<file path="src/rtl/dmem_arbiter.sv">
// -----------------------------------------------------------------------------
// dmem_arbiter
//
// Shares the single-port data BRAM between the CPU mem/wb stage and the neural
// network accelerator's memory requester. At most one access is issued per
// cycle. The CPU has priority, but the accelerator is never starved for more
// than STARVE_LIMIT consecutive cycles. The accelerator can lock the port for
// a burst of up to MAX_BURST beats. Read data is routed back to whichever
// requester issued the read, one cycle after the grant.
//
// Ports
//   clk, rst                  clock, synchronous active-high reset
//   cpu_ren/cpu_wren          CPU load/store request (both high = store)
//   cpu_addr/cpu_wdata        CPU address / store data
//   cpu_gnt, cpu_stall        CPU access issued / CPU request held off
//   cpu_rdata, cpu_rvalid     CPU load data and its valid
//   acc_req/acc_we/acc_lock   accelerator request, write select, burst continue
//   acc_addr/acc_wdata        accelerator address / write data
//   acc_gnt                   accelerator beat issued
//   acc_rdata, acc_rvalid     accelerator read data and its valid
//   mem_en/mem_we             BRAM enable / write enable
//   mem_addr/mem_wdata        BRAM address / write data
//   mem_rdata                 BRAM read data, one cycle after the read
// -----------------------------------------------------------------------------
module dmem_arbiter #(
    parameter int ADDR_W       = 16,
    parameter int DATA_W       = 16,
    parameter int STARVE_LIMIT = 4,
    parameter int MAX_BURST    = 16
) (
    input  logic              clk,
    input  logic              rst,
    input  logic              cpu_ren,
    input  logic              cpu_wren,
    input  logic [ADDR_W-1:0] cpu_addr,
    input  logic [DATA_W-1:0] cpu_wdata,
    output logic              cpu_gnt,
    output logic              cpu_stall,
    output logic [DATA_W-1:0] cpu_rdata,
    output logic              cpu_rvalid,
    input  logic              acc_req,
    input  logic              acc_we,
    input  logic              acc_lock,
    input  logic [ADDR_W-1:0] acc_addr,
    input  logic [DATA_W-1:0] acc_wdata,
    output logic              acc_gnt,
    output logic [DATA_W-1:0] acc_rdata,
    output logic              acc_rvalid,
    output logic              mem_en,
    output logic              mem_we,
    output logic [ADDR_W-1:0] mem_addr,
    output logic [DATA_W-1:0] mem_wdata,
    input  logic [DATA_W-1:0] mem_rdata
);

    localparam int SC_W = $clog2(STARVE_LIMIT + 1);
    localparam int BC_W = $clog2(MAX_BURST + 1);

    typedef enum logic [0:0] {
        ST_IDLE  = 1'b0,
        ST_BURST = 1'b1
    } state_t;

    state_t            state_reg;
    logic [SC_W-1:0]   starve_cnt_reg;
    logic [BC_W-1:0]   beat_cnt_reg;
    logic [1:0]        rd_owner_reg;     // {cpu read, acc read} issued last cycle
    logic [DATA_W-1:0] cpu_rdata_reg;
    logic [DATA_W-1:0] acc_rdata_reg;

    logic cpu_req;
    logic starved;
    logic beat_last;

    assign cpu_req   = cpu_ren | cpu_wren;
    assign starved   = (starve_cnt_reg >= SC_W'(STARVE_LIMIT));
    // A granted beat while the counter sits here brings the burst to MAX_BURST.
    assign beat_last = (beat_cnt_reg == BC_W'(MAX_BURST - 1));

    // Grant decision: combinational so an uncontested CPU access costs nothing.
    always_comb begin
        cpu_gnt = 1'b0;
        acc_gnt = 1'b0;
        if (state_reg == ST_BURST) begin
            // Locked: CPU is shut out even during accelerator bubbles.
            acc_gnt = acc_req;
        end else begin
            acc_gnt = acc_req & (~cpu_req | starved);
            cpu_gnt = cpu_req & ~acc_gnt;
        end
    end

    assign cpu_stall = cpu_req & ~cpu_gnt;

    // BRAM port mux; everything is zero when nobody is granted.
    always_comb begin
        mem_en    = cpu_gnt | acc_gnt;
        mem_we    = 1'b0;
        mem_addr  = '0;
        mem_wdata = '0;
        if (cpu_gnt) begin
            mem_we    = cpu_wren;
            mem_addr  = cpu_addr;
            mem_wdata = cpu_wdata;
        end else if (acc_gnt) begin
            mem_we    = acc_we;
            mem_addr  = acc_addr;
            mem_wdata = acc_wdata;
        end
    end

    always_ff @(posedge clk) begin
        if (rst) begin
            state_reg      <= ST_IDLE;
            starve_cnt_reg <= '0;
            beat_cnt_reg   <= '0;
            rd_owner_reg   <= '0;
            cpu_rdata_reg  <= '0;
            acc_rdata_reg  <= '0;
        end else begin
            case (state_reg)
                ST_IDLE: begin
                    if (acc_gnt && acc_lock) begin
                        state_reg    <= ST_BURST;
                        beat_cnt_reg <= BC_W'(1);
                    end
                end
                ST_BURST: begin
                    if (acc_gnt) begin
                        if (!acc_lock || beat_last) begin
                            state_reg    <= ST_IDLE;
                            beat_cnt_reg <= '0;
                        end else begin
                            beat_cnt_reg <= beat_cnt_reg + BC_W'(1);
                        end
                    end
                end
                default: begin
                    state_reg    <= ST_IDLE;
                    beat_cnt_reg <= '0;
                end
            endcase

            // Every accelerator grant clears the counter, which is what makes
            // the CPU win the first cycle after a forced burst release.
            if (acc_req && !acc_gnt) begin
                if (!starved) begin
                    starve_cnt_reg <= starve_cnt_reg + SC_W'(1);
                end
            end else begin
                starve_cnt_reg <= '0;
            end

            rd_owner_reg <= {cpu_gnt & ~cpu_wren, acc_gnt & ~acc_we};

            // Hold copies so rdata keeps its last value when rvalid is low.
            if (rd_owner_reg[1]) begin
                cpu_rdata_reg <= mem_rdata;
            end
            if (rd_owner_reg[0]) begin
                acc_rdata_reg <= mem_rdata;
            end
        end
    end

    assign cpu_rvalid = rd_owner_reg[1];
    assign acc_rvalid = rd_owner_reg[0];
    assign cpu_rdata  = cpu_rvalid ? mem_rdata : cpu_rdata_reg;
    assign acc_rdata  = acc_rvalid ? mem_rdata : acc_rdata_reg;

endmodule

</file>
<file path="config.mk">
export PLATFORM = asap7
export DESIGN_NAME = dmem_arbiter
export DESIGN_NICKNAME = d
export VERILOG_FILES = /design/src/rtl/dmem_arbiter.sv
export SDC_FILE = /design/constraint.sdc
export NUM_CORES = 1
export LEC_CHECK = 0
export BUFFER_PORTS_ARGS = -buffer_cell BUFx2_ASAP7_75t_R
export CORE_AREA = 1 1 9.4 9.6
export CORNER = TC
export CTS_BUF_LIST = BUFx2_ASAP7_75t_R
export DETAILED_ROUTE_END_ITERATION = 8
export DIE_AREA = 0 0 10.4 10.6
export HOLD_SLACK_MARGIN = 8.0
export PLACE_DENSITY = 0.88
export SLEW_MARGIN = 20
export SYNTH_ARGS = -nofsm -noshare
export SYNTH_HDL_FRONTEND = slang
export SYNTH_SLANG_ARGS = --single-unit
</file>
<file path="constraint.sdc">
# times in ps, capacitances in fF
create_clock -name clk -period 350 [get_ports clk]
set_clock_uncertainty 10 [all_clocks]
set_input_delay 35 -clock clk [delete_from_list [all_inputs] [get_ports clk]]
set_output_delay 35 -clock clk [all_outputs]
set_load 2 [all_outputs]
</file>
==> impl_metrics.py, run 1 <==
metrics = {
    "outcome": {
        "outcome": "completed",
    },
    "floorplan": {
        "floorplan.rows": 31,
        "die_h_um": 10.6,
        "initial_utilization_pct": 48.7,
        "ios": 158,
        "core_area_um2": 70.1,
        "dieArea_um2": 110,
        "die_w_um": 10.4,
    },
    "finish": {
        "areaGrowthSynthToFinish_pct": 43.3,
        "drive_gt1_share_pct": 57.1,
        "multiInputGateArea_um2": 19.2,
        "antenna_cells": 0,
        "fillers": 366,
        "stdcell_count": 517,
        "layout.area.seq_um2": 12.5,
        "fin_nets": 541,
    },
    "timing": {
        "period_share_pct": 96.0,
        "hold_viol": 0,
        "relSlewSlack_pct": 65.9,
        "rsz0062_at_grt": "no",
        "finalSetupTns_ps": 0,
        "period_minus_slack_ps": 336,
        "setup_violations": 0,
        "tightestPinTransition_ps": 109,
        "drv_slew": 0,
        "max_freq_mhz": 2980,
    },
    "run": {
        "timing.max_cap.violations": 0,
    },
    "drt": {
        "avgViaCountPerCell": 6.12,
        "detailedRoute.firstIterationViolations": 89,
        "drt-m2-wl_um": 295,
        "wirelength_um": 870,
        "dr_wl_m3_um": 382,
        "wl_m4_um": 147,
        "final_antenna_net_count": 0,
        "vias": 3164,
        "drt_first_pass_iters": 4,
        "drc_errors": 0,
        "wl_per_cell_um": 1.68,
    },
    "hold_path": {
        "min_path_type": "primary input to register",
        "whs_path_depth": 4,
        "min_to": "beat_cnt_reg[1]",
        "hp-start": "rst",
    },
    "setup_path": {
        "cp_data_arrival_time_ps": 291,
        "reg2reg_setup_slack_ps": 102,
        "timing.rr.end": "starve_cnt_reg[1]",
        "critPathLaunchType": "register",
        "criticalPathCategory": "register to primary output",
        "critPathRequiredTime_ps": 305,
        "cp_slowest_stage_delay_ps": 66,
        "r2r-start": "state_reg",
        "rr_worst_depth": 4,
        "worstPathCellList": "INVx1, AO21x2, BUFx6f, AND3x1, AO21x2, BUFx2",
        "cp-end-kind": "primary output",
        "critPathMaxFanout": 32,
        "cp_slowest_cell": "DFFHQNx1",
        "worst_path_most_repeated_cell": "AO21x2",
    },
    "placement": {
        "hpwl_um": 689,
        "gp_congestion": 0.622,
        "dpl.cell_count": 483,
        "port_buffers": 157,
    },
    "power": {
        "p_sw_share_pct": 29.9,
        "p_sw_mw": 0.0931,
        "pwr-share-clk_pct": 21.2,
        "p_leak_nw": 47.1,
        "pwr-share-comb_pct": 30.1,
        "power.internal_mw": 0.218,
        "vdd_drop_max_uv": 1530,
        "power_density_mw_per_mm2": 6370,
        "seqPwrFrac_pct": 48.7,
    },
    "grt": {
        "grt_pass1_vias": 3136,
        "grt_util_all_layers_pct": 9.81,
        "grt_max_degree": 36,
        "grt_pass1_wl_mm": 1.42,
        "overflow": 0,
    },
    "synth": {
        "synth_seq_area_share_pct": 36.8,
        "synth_ff_type": "DFFHQNx1",
        "synth_seq_cells": 43,
        "avgSynthCellArea_um2": 0.123,
        "synth_common_cells": "DFFHQNx1 (43), AND2x2 (38), AND3x1 (36)",
        "synthArstFlopShare_pct": 0,
        "synth_top_area_cell": "DFFHQNx1",
        "synthCells": 278,
        "yosysMostFrequentCell": "DFFHQNx1",
        "synthTopCellsByArea": "DFFHQNx1 (37%), OAI21x1 (12%), AND2x2 (9.7%), AND3x1 (9.2%), NAND2x1 (8.5%)",
        "ys_warn_count": 1,
        "synthDistinctLibCells": 21,
        "netlist_area_um2": 34.1,
        "syn-num-nets": 365,
        "netlist.area_leader.share_pct": 36.8,
    },
    "clock_tree": {
        "cts_num_sinks": 43,
        "numCtsBuffers": 5,
        "clockRootBuffer": "BUFx2",
        "cts_tree": "done",
        "path_clk_slew_ps": 37,
        "cts_buffer_depth": 2,
        "cts-htree-levels": 2,
        "insertion_delay_ps": 54,
    },
}
-- worst max-delay path by stage --
stage | slack [ps] | end | cells after the start | start
after floorplan | 97 | mem_addr[0] | 6 | state_reg
after global placement | 54 | mem_addr[14] | 6 | state_reg
after detailed placement | 49 | mem_addr[6] | 6 | state_reg
after CTS | 0.8 | mem_addr[6] | 6 | starve_cnt_reg[2]
after global routing | 1 | mem_addr[11] | 6 | starve_cnt_reg[2]
final | 14 | mem_addr[14] | 6 | starve_cnt_reg[2]
-- stage by stage --
step                hold WS (ps)  worst slack (ps)  util [%]  area (µm²)  total power [mW]
floorplan                   31.2              97.4         -        34.1             0.209
global placement            50.5              54.3      66.1        46.3             0.246
detailed placement          50.6              49.5      66.1        46.3             0.247
CTS                         15.0             0.816      69.6        48.7             0.313
global route                16.1              1.42      69.7        48.9             0.320
finish                      16.6              14.0      69.7        48.9             0.311
-- routing by layer --
layer	global-route usage, %	part of all wire (%)	up-vias
M1	-	-	1292
M2	18.9	34	1573
M3	18.6	44	247
M4	7.26	17	52
M5	3.50	5.1	0
M6	0	0	0
M7	0	0	-
-- timing repair --
action,in CTS,in global routing
setup buffers,1,1
setup endpoints to repair,33,32
gates resized for setup,2,2
hold buffers,24,0
pin swaps,0,0
endpoints found under the hold margin,37,0
-- critical path, delay by kind of cell (launching register included) --
| kind | cells | cell delay (ps) |
|---|---|---|
| and+or+nand+nor | 1 | 24 |
| DFF | 1 | 66 |
| buffers and inverters | 3 | 78 |
| AOI/OAI and AO/OA | 2 | 66 |
-- power by group through the flow --
stage | Combinational (mW) | Clock [mW] | Sequential [mW]
2_1_floorplan | 0.0511 | 0 | 0.158
3_3_place_gp | 0.0876 | 0 | 0.158
3_5_place_dp | 0.0884 | 0 | 0.158
4_1_cts | 0.0936 | 0.0674 | 0.152
5_1_grt | 0.0979 | 0.0706 | 0.152
6_report | 0.0935 | 0.0660 | 0.152
-- cell usage in the layout, fill, tap and decap left out --
cell type,count
AO21x2,18
OR2x2,2
BUFx2,187
NOR2x1,3
OA21x2,1
INVx2,1
OA211x2,1
AND5x1,5
AND4x1,1
OR5x1,1
BUFx6f,3
OR3x1,4
BUFx3,6
INVx1,11
AND2x2,38
OAI21x1,35
INVx3,3
AO221x1,1
AND3x1,36
NAND2x1,33
DFFHQNx1,43
AO21x1,22
-- layout make-up --
type	count	area share (%)
inverters	13	1.25
clock buffers	6	0.895
repair buffers	190	29.0
well taps	62	3.70
clock inverters	2	0.298
multi-input cells	201	39.2
flip-flops and latches	43	25.7
-- cells by family after synthesis --
| logic type | count (synthesis) | share of synthesized area [%] |
|---|---|---|
| flops | 43 | 36.8 |
| buf+inv | 34 | 7.05 |
| compound gates | 78 | 24.1 |
| simple gates | 123 | 32.1 |
Power figures use the tool's default switching activity.
==> run 2: changes to the inputs <==
==> constraint.sdc (replaced) <==
# times in ps, capacitances in fF
create_clock -name clk -period 350 [get_ports clk]
set_clock_uncertainty 10 [all_clocks]
set_input_delay 70 -clock clk [delete_from_list [all_inputs] [get_ports clk]]
set_output_delay 70 -clock clk [all_outputs]
set_load 2 [all_outputs]
==> impl_metrics.py, run 2 (same netlist as run 1, synthesis figures left out) <==
metrics = {
    "drt": {
        "wl_m4_um": 158,
        "drt_first_pass_iters": 4,
        "dr_wl_m3_um": 383,
        "wl_per_cell_um": 1.77,
        "final_antenna_net_count": 0,
        "drc_errors": 0,
        "detailedRoute.firstIterationViolations": 78,
        "vias": 3137,
        "drt-m2-wl_um": 293,
        "avgViaCountPerCell": 6.25,
        "wirelength_um": 888,
    },
    "timing": {
        "period_minus_slack_ps": 360,
        "period_share_pct": 103,
        "setup_violations": 34,
        "fin_ws_ps": -10.5,
        "max_freq_mhz": 2770,
        "drv_slew": 0,
        "rsz0062_at_grt": "yes",
        "hold_viol": 0,
        "relSlewSlack_pct": 65.4,
        "tightestPinTransition_ps": 111,
    },
    "grt": {
        "grt_pass1_vias": 3145,
        "grt_pass1_wl_mm": 1.41,
        "grt_util_all_layers_pct": 9.87,
        "overflow": 0,
        "grt_max_degree": 42,
    },
    "setup_path": {
        "critPathMaxFanout": 8,
        "cp_slowest_stage_delay_ps": 67,
        "criticalPathCategory": "register to primary output",
        "critPathLaunchType": "register",
        "cp_data_arrival_time_ps": 280,
        "cp_num_buf_inv": 3,
        "timing.rr.end": "rd_owner_reg[1]",
        "critPathRequiredTime_ps": 270,
        "cp-end-kind": "primary output",
        "crit_family": "compound AO/OA/AOI/OAI gates",
        "path_depth": 7,
        "rr_worst_depth": 7,
        "worst_path_most_repeated_cell": "BUFx6f",
        "worstPathCellList": "OAI21x1, AO21x2, BUFx6f, BUFx6f, AND3x1, AO21x1, BUFx2",
        "reg2reg_setup_slack_ps": 108,
        "r2r-start": "state_reg",
        "cp_slowest_cell": "DFFHQNx1",
    },
    "clock_tree": {
        "cts_tree": "done",
        "numCtsBuffers": 5,
        "insertion_delay_ps": 54,
        "path_clk_slew_ps": 37,
        "cts_hold_buf": 0,
        "cts_buffer_depth": 2,
        "cts-htree-levels": 2,
        "clockRootBuffer": "BUFx2",
        "cts_num_sinks": 43,
    },
    "hold_path": {
        "min_path_type": "primary input to register",
        "whs_path_depth": 3,
        "min_to": "rd_owner_reg[0]",
        "hp-start": "acc_we",
    },
    "finish": {
        "antenna_cells": 0,
        "areaGrowthSynthToFinish_pct": 45.1,
        "final_core_utilization_pct": 70.6,
        "fillers": 364,
        "fin_nets": 526,
        "final_cell_mix": "BUFx2 (144), DFFHQNx1 (43), AND2x2 (38), AND3x1 (36), OAI21x1 (35)",
        "drive_gt1_share_pct": 56.1,
        "layout_commonest_cell": "BUFx2",
    },
    "floorplan": {
        "die_h_um": 10.6,
        "die_w_um": 10.4,
        "initial_utilization_pct": 48.7,
        "core_area_um2": 70.1,
        "ios": 158,
        "floorplan.rows": 31,
        "dieArea_um2": 110,
    },
    "placement": {
        "gp_congestion": 0.647,
        "port_buffers": 157,
        "hpwl_um": 691,
        "place_ws_ps": 20.6,
    },
    "outcome": {
        "violations": "setup timing",
        "outcome": "finished with violations",
    },
    "power": {
        "vdd_drop_max_uv": 1840,
        "power_density_mw_per_mm2": 6450,
        "p_leak_nw": 49.7,
    },
    "run": {
        "timing.max_cap.violations": 0,
    },
}
## run 2: changes by cell type in the layout (fill, tap and decap cells not counted)
cell     before  now
BUFx2       187  144
BUFx3         6   18
BUFx6f        3   15
BUFx12f       0    3
INVx1        11    9
BUFx4         0    1
INVx2         1    2
INVx4         0    1
## run 2: metrics by stage
| stage | area, µm² | cells | hold slack, ps | power, mW | setup TNS (ps) |
|---|---|---|---|---|---|
| global route | 49.5 | 502 | 16.4 | 0.329 | -553 |
| finish | 49.5 | 502 | 20.6 | 0.319 | -247 |
| detailed placement | 46.6 | 485 | 55.5 | 0.248 | 0 |
| CTS | 48.9 | 502 | 19.6 | 0.317 | -129 |
| global placement | 46.6 | 485 | 55.6 | 0.247 | 0 |
| floorplan | 34.1 | 278 | 53.4 | 0.209 | 0 |
## run 2: how the worst max path moves through the flow
stage	slack, ps	start	to
final	-10	state_reg	mem_wdata[11]
after global routing	-20	state_reg	mem_wdata[11]
after CTS	-7	state_reg	mem_wdata[3]
after detailed placement	21	cpu_wren	mem_addr[5]
after global placement	24	cpu_wren	mem_addr[5]
after floorplan	62	state_reg	mem_addr[0]
## run 2: final cells by class
cell class                      instances  area, µm²  area share (%)
Timing Repair Buffer                  175       14.7            29.7
Clock buffer                            6      0.437           0.884
Sequential cell                        43       12.5            25.3
Clock inverter                          2      0.146           0.295
Tap cell                               62       1.81            3.65
Multi-Input combinational cell        201       19.2            38.7
Inverter                               13      0.671            1.36
## run 2: where the power goes
group | total, mW | leakage, nW | switching, mW | internal [mW]
clock network | 0.0660 | 0.563 | 0.0462 | 0.0198
registers | 0.152 | 9.49 | 0.00221 | 0.149
logic | 0.102 | 39.6 | 0.0462 | 0.0554
## run 2: timing repair
action,4_1_cts,5_1_grt
endpoints found under the setup margin,42,38
gates resized for setup,29,15
pin swaps,3,6
gates cloned,3,0
setup buffers,6,0
endpoints found under the hold margin,0,0
## run 2: routing by layer
metal	vias to the layer above	global-route usage, %	part of all wire [%]
M7	-	0	0
M6	0	0	0
M5	0	4.08	6.0
M4	59	7.87	18
M3	272	18.5	43
M2	1544	18.3	33
M1	1262	-	-
## run 2: worst reg2reg max path: stages, from the launching register on
cell and delay (ps):
DFFHQNx1 67, OAI21x1 19, AO21x2 31, BUFx6f 24, BUFx6f 25, BUFx3 20, OR3x1 32, INVx2 8
